===== src/rtl/i2s_slave_rx_pkg.sv =====
// Shared constants and types for the I2S slave receiver.
// The clock divider uses the same constants, so both agree on the 64fs frame timing.
package i2s_slave_rx_pkg;

  localparam int SYS_CLK_HZ      = 49_152_000;
  localparam int SAMPLE_RATE_HZ  = 48_000;
  localparam int DATA_W_DEF      = 24;
  localparam int SLOT_W_DEF      = 32;
  localparam int SYNC_STAGES_DEF = 2;
  localparam int LOCK_FRAMES_DEF = 4;
  localparam int TIMEOUT_DEF     = 1024;

  // System clocks per BCLK at the nominal sample rate (two slots per frame).
  localparam int BCLK_DIV_NOM = SYS_CLK_HZ / (SAMPLE_RATE_HZ * 2 * SLOT_W_DEF);

  typedef enum logic {
    RX_UNLOCKED = 1'b0,
    RX_LOCKED   = 1'b1
  } rx_state_t;

endpackage


===== src/rtl/i2s_sync_edge.sv =====
// N-stage synchroniser for one asynchronous I2S pin.
// It also gives a one-cycle rise pulse, taken from the last stage and its delayed copy.
module i2s_sync_edge #(
  parameter int STAGES = 2
) (
  input  logic clk,
  input  logic rst_n,
  input  logic din,
  output logic level,
  output logic rise
);

  logic [STAGES-1:0] sync_q;
  logic              last_q;

  always_ff @(posedge clk or negedge rst_n) begin
    if (!rst_n) begin
      sync_q <= '0;
      last_q <= 1'b0;
    end else begin
      sync_q <= {sync_q[STAGES-2:0], din};
      last_q <= sync_q[STAGES-1];
    end
  end

  assign level = sync_q[STAGES-1];
  assign rise  = sync_q[STAGES-1] & ~last_q;

endmodule


===== src/rtl/i2s_slave_rx.sv =====
// Slave-mode I2S receiver: recovers slot timing from an external BCLK/LRCK master.
// It delivers stereo words with a strobe once frame timing has been verified.
module i2s_slave_rx
  import i2s_slave_rx_pkg::*;
#(
  parameter int DATA_W      = DATA_W_DEF,
  parameter int SLOT_W      = SLOT_W_DEF,
  parameter int SYNC_STAGES = SYNC_STAGES_DEF,
  parameter int LOCK_FRAMES = LOCK_FRAMES_DEF,
  parameter int TIMEOUT     = TIMEOUT_DEF
) (
  input  logic              clk,
  input  logic              rst_n,
  input  logic              i2s_bclk,
  input  logic              i2s_lrck,
  input  logic              i2s_sdata,
  output logic [DATA_W-1:0] left_data,
  output logic [DATA_W-1:0] right_data,
  output logic              sample_valid,
  output logic              locked,
  output logic              frame_err
);

  localparam int CNT_W  = $clog2(SLOT_W);
  localparam int GOOD_W = $clog2(LOCK_FRAMES + 1);
  localparam int TO_W   = $clog2(TIMEOUT + 1);

  localparam logic [CNT_W-1:0]  SLOT_LAST = CNT_W'(SLOT_W - 1);
  localparam logic [CNT_W-1:0]  DATA_LAST = CNT_W'(DATA_W);
  localparam logic [GOOD_W-1:0] GOOD_MAX  = GOOD_W'(LOCK_FRAMES);
  localparam logic [TO_W-1:0]   TO_HIT    = TO_W'(TIMEOUT - 1);
  localparam logic [TO_W-1:0]   TO_MAX    = TO_W'(TIMEOUT);

  logic bclk_rise, bclk_level_unused;
  logic lrck_s, lrck_rise_unused;
  logic sdata_s, sdata_rise_unused;

  i2s_sync_edge #(.STAGES(SYNC_STAGES)) u_sync_bclk (
    .clk   (clk),
    .rst_n (rst_n),
    .din   (i2s_bclk),
    .level (bclk_level_unused),
    .rise  (bclk_rise)
  );

  i2s_sync_edge #(.STAGES(SYNC_STAGES)) u_sync_lrck (
    .clk   (clk),
    .rst_n (rst_n),
    .din   (i2s_lrck),
    .level (lrck_s),
    .rise  (lrck_rise_unused)
  );

  i2s_sync_edge #(.STAGES(SYNC_STAGES)) u_sync_sdata (
    .clk   (clk),
    .rst_n (rst_n),
    .din   (i2s_sdata),
    .level (sdata_s),
    .rise  (sdata_rise_unused)
  );

  logic [CNT_W-1:0]  bit_cnt, bit_nxt;
  logic              slot_over;
  logic              aligned;
  logic              left_good;
  logic              lrck_prev;
  logic              frame_pend;
  logic [DATA_W-1:0] shift_q, left_hold, right_hold;
  logic [GOOD_W-1:0] good_cnt, good_nxt;
  logic [TO_W-1:0]   to_cnt;
  rx_state_t         state;

  logic boundary, slot_ok, slot_err, timeout_hit, err;

  always_comb begin
    boundary    = bclk_rise && (lrck_s != lrck_prev);
    slot_ok     = (bit_cnt == SLOT_LAST) && !slot_over;
    slot_err    = boundary && aligned && !slot_ok;
    timeout_hit = !bclk_rise && (to_cnt == TO_HIT);
    err         = slot_err || timeout_hit;
    bit_nxt     = (bit_cnt == SLOT_LAST) ? bit_cnt : bit_cnt + CNT_W'(1);
    good_nxt    = (good_cnt == GOOD_MAX) ? good_cnt : good_cnt + GOOD_W'(1);
  end

  // The counter parks at TIMEOUT after firing, so a stalled BCLK raises only one error.
  always_ff @(posedge clk or negedge rst_n) begin
    if (!rst_n) begin
      to_cnt <= '0;
    end else if (bclk_rise) begin
      to_cnt <= '0;
    end else if (to_cnt != TO_MAX) begin
      to_cnt <= to_cnt + TO_W'(1);
    end
  end

  // Slot tracking runs on BCLK rises. Frame completion is acted on one cycle later, from the hold regs.
  always_ff @(posedge clk or negedge rst_n) begin
    if (!rst_n) begin
      bit_cnt      <= '0;
      slot_over    <= 1'b0;
      aligned      <= 1'b0;
      left_good    <= 1'b0;
      lrck_prev    <= 1'b0;
      frame_pend   <= 1'b0;
      shift_q      <= '0;
      left_hold    <= '0;
      right_hold   <= '0;
      good_cnt     <= '0;
      state        <= RX_UNLOCKED;
      left_data    <= '0;
      right_data   <= '0;
      sample_valid <= 1'b0;
      frame_err    <= 1'b0;
    end else begin
      sample_valid <= 1'b0;
      frame_err    <= 1'b0;
      frame_pend   <= 1'b0;

      if (bclk_rise) begin
        lrck_prev <= lrck_s;
        if (boundary) begin
          bit_cnt   <= '0;
          slot_over <= 1'b0;
          aligned   <= 1'b1;
          if (aligned && slot_ok) begin
            if (lrck_prev) begin
              right_hold <= shift_q;
              frame_pend <= left_good;
              left_good  <= 1'b0;
            end else begin
              left_hold <= shift_q;
              left_good <= 1'b1;
            end
          end
        end else begin
          if (bit_cnt == SLOT_LAST) begin
            slot_over <= 1'b1;
          end
          bit_cnt <= bit_nxt;
          if (bit_nxt <= DATA_LAST) begin
            shift_q <= {shift_q[DATA_W-2:0], sdata_s};
          end
        end
      end

      if (frame_pend) begin
        good_cnt <= good_nxt;
        if (good_nxt == GOOD_MAX) begin
          state <= RX_LOCKED;
        end
        if (state == RX_LOCKED || good_nxt == GOOD_MAX) begin
          left_data    <= left_hold;
          right_data   <= right_hold;
          sample_valid <= 1'b1;
        end
      end

      // An error overrides everything above and forces realignment on the next boundary.
      if (err) begin
        frame_err  <= 1'b1;
        state      <= RX_UNLOCKED;
        good_cnt   <= '0;
        aligned    <= 1'b0;
        left_good  <= 1'b0;
        frame_pend <= 1'b0;
        if (frame_pend) begin
          sample_valid <= 1'b0;
          left_data    <= left_data;
          right_data   <= right_data;
        end
      end
    end
  end

  assign locked = (state == RX_LOCKED);

endmodule


===== config.mk =====
export PLATFORM = ihp-sg13g2
export DESIGN_NAME = i2s_slave_rx
export DESIGN_NICKNAME = d
export VERILOG_FILES = /design/src/rtl/i2s_slave_rx_pkg.sv /design/src/rtl/i2s_sync_edge.sv /design/src/rtl/i2s_slave_rx.sv
export SDC_FILE = /design/constraint.sdc
export NUM_CORES = 1
export LEC_CHECK = 0
export BUFFER_PORTS_ARGS = -buffer_cell sg13g2_buf_2
export CAP_MARGIN = 25
export CORE_MARGIN = 17
export CORE_UTILIZATION = 58
export CTS_CLUSTER_DIAMETER = 30
export CTS_CLUSTER_SIZE = 6
export DETAILED_ROUTE_END_ITERATION = 8
export GPL_ROUTABILITY_DRIVEN = 0
export PLACE_DENSITY = 0.82
export SYNTH_ARGS = -nofsm -noshare
export SYNTH_HDL_FRONTEND = slang
export SYNTH_HIERARCHICAL = 1
export SYNTH_SLANG_ARGS = --single-unit

===== constraint.sdc =====
create_clock -name clk -period 1.7 [get_ports clk]
set_clock_uncertainty 0.15 [all_clocks]
set_input_delay 0.17 -clock clk [delete_from_list [all_inputs] [get_ports clk]]
set_output_delay 0.17 -clock clk [all_outputs]
set_load 0.01 [all_outputs]

==> summary.txt <==
Route
  • Vias: 3,298
  • Drt via density: 6.11
  • First DRT Iteration DRCs: 133
  • Routed WL: 14,800 um
  • Post-route DRC violation count: 0
  • Drt wl/cell: 27.4 um
  • DRT antenna net count: 0
  • Drt pass-1 iters: 4

Worst setup path
  • Crit path max fanout: 8
  • Critical register-to-register path startpoint: bit_cnt[0]
  • Reg2reg path depth: 7
  • Crit end category: flop
  • Crit Reg-Reg Endpoint: right_data[4]
  • Worst setup endpoint: right_data[4]
  • Crit path DAT: 1.75 ns
  • Worst reg2reg setup slack: 0.10 ns
  • Worst Path Required: 1.86 ns
  • CP startpoint: bit_cnt[0]
  • Critical path type: flop to flop
  • Startpoint Class: flop

Floorplan
  • Core Region: 18,100 um^2
  • Die area: 29,300 um^2
  • Io pins: 56
  • DIE HEIGHT: 171 um
  • Site Rows: 35
  • Starting Density: 0.603
  • TAP cells: 0
  • Die Width: 171 um

Clock network
  • H-tree depth: 5
  • Clock transition at the registers of the reported paths: 0.04 ns
  • Root Buffer: buf_4
  • Skew-Pair Late Insertion Delay: 0.43 ns
  • Sink Count: 154
  • Max Root-Sink Buffers: 3
  • TritonCTS Buffers: 49
  • CTS tree: built
  • Postcts setup bufs: 0

Finish
  • Layout Nets: 541
  • Area delta synth->final: 15.3%
  • Antenna diodes: 0
  • Share of cells above drive strength 1: 0.226
  • Core Util, Final: 0.695

Timing
  • Worst-margin pin slew: 0.306 ns
  • Final Hold Fails: 0
  • Tmin final: 1.60 ns
  • Fmax achieved: 0.626 GHz
  • Final period util: 0.940
  • Max-slew violation count: 0
  • Slew headroom: 0.878
  • Count of final setup violators: 0
  • Max-fanout violation count: 1
  • RSZ-0062 raised after global routing: false
  • Setup TNS: 0 ns

Worst hold path
  • Min-Delay Path Class: flop to flop

Global route
  • Gr ovfl total: 0
  • Total GRT Usage: 0.0711
  • Largest net degree at the start of global routing: 17
  • Global-route wire length before repair: 24,200 um
  • Initial antenna violation count: 0
  • Vias in the first global route: 3,720

Outcome
  • Status: finished, violations left
  • Failing checks: max-fanout violations

Logic synthesis
  • Synthesized area: 10,900 um^2
  • Mapped Cells: 390
  • Synthesized area per cell: 28.0 um^2
  • YS warnings: 6
  • Synth Net Count: 395

Placed design
  • IO buf count: 55
  • Post-DP HPWL: 10,600 um

Job
  • Max Cap Viol: 0

Power
  • Leakage: 442 nW
  • VDD IR max: 4710 uV
  • PwrDens: 624 nW/um^2
-- routing by layer --
layer   vias to the layer above  wire, um  part of all wire  GRT usage
Metal1                     1794         -                 -          -
Metal2                     1464      8260              0.56      0.178
Metal3                       40      6340              0.43      0.113
Metal4                        0       197             0.013   0.000772
Metal5                        -         0                 0          0
-- worst max-delay path, cell delays in order (launching register included) --
cell      delay (ns)
dfrbpq_1        0.24
and3_1          0.18
nand4_1         0.16
nand2_1         0.09
and4_2          0.22
buf_8           0.10
buf_1           0.14
mux2_1          0.19
-- final cells by class --
type / count / area (um^2)
inverters: 6 / 32.7
fillers: 725 / 5520
repair buffers: 110 / 987
clock buffers: 49 / 856
flip-flops and latches: 154 / 7540
multi-input cells: 215 / 3130
clock inverters: 6 / 32.7
-- sequential cells by signal (all words and copies together), names as in the netlist --
register / cells
right_hold: 24
slot_over: 1
aligned: 1
to_cnt: 11
good_cnt: 3
u_sync_bclk/last_q: 1
left_data: 24
left_good: 1
left_hold: 24
lrck_prev: 1
u_sync_bclk/sync_q: 2
frame_pend: 1
frame_err: 1
shift_q: 24
locked: 1
u_sync_lrck/sync_q: 2
bit_cnt: 5
right_data: 24
u_sync_sdata/sync_q: 2
sample_valid: 1
-- how the worst min path moves through the flow --
stage,from,end,slack [ns],cells after the start
after floorplan,u_sync_bclk/sync_q[0],u_sync_bclk/sync_q[1],0.03,0
after global placement,u_sync_lrck/sync_q[0],u_sync_lrck/sync_q[1],0.03,0
after detailed placement,u_sync_sdata/sync_q[0],u_sync_sdata/sync_q[1],0.04,0
after CTS,i2s_sdata,u_sync_sdata/sync_q[0],0.04,2
after global routing,i2s_sdata,u_sync_sdata/sync_q[0],0.02,2
final,u_sync_sdata/sync_q[0],u_sync_sdata/sync_q[1],0.05,0
-- layout by cell type, fill, tap and decap left out --
cell type / count
nand2b_1: 4
nor2b_1: 4
a22oi_1: 1
buf_4: 33
mux2_1: 122
nand4_1: 3
and4_1: 1
nand2_1: 9
or2_1: 1
buf_2: 66
buf_1: 38
xor2_1: 8
nor2_1: 21
nor3_1: 4
nand3_1: 9
and2_2: 1
nor4_1: 2
buf_8: 18
and3_1: 1
and2_1: 4
a221oi_1: 1
nor2b_2: 1
inv_1: 12
dlygate4sd3_1: 4
nor3_2: 1
xnor2_1: 5
a21oi_1: 9
dfrbpq_1: 154
nand3b_1: 1
and4_2: 2
-- metrics by stage --
| stage | power, mW | setup WS (ns) | area, um^2 | hold WS (ns) | cells |
|---|---|---|---|---|---|
| floorplan | 5.45 | 0.274 | 10900 | 0.0336 | 390 |
| global placement | 5.55 | 0.129 | 11600 | 0.0340 | 481 |
| detailed placement | 5.57 | 0.0939 | 11600 | 0.0409 | 481 |
| CTS | 7.89 | 0.0803 | 12600 | 0.0382 | 540 |
| global route | 8.12 | 0.00408 | 12600 | 0.0212 | 540 |
| finish | 7.85 | 0.101 | 12600 | 0.0477 | 540 |
-- repair_timing --
action	4_1_cts	5_1_grt
hold buffers	4	0
setup endpoints to repair	0	8
endpoints found under the hold margin	7	0
resized for setup	0	1
-- where the power goes --
part	internal [mW]	total, mW	switching [mW]
Combinational	0.129	0.247	0.118
Clock	1.41	2.33	0.922
Sequential	5.15	5.27	0.122
Power figures use the tool's default switching activity.
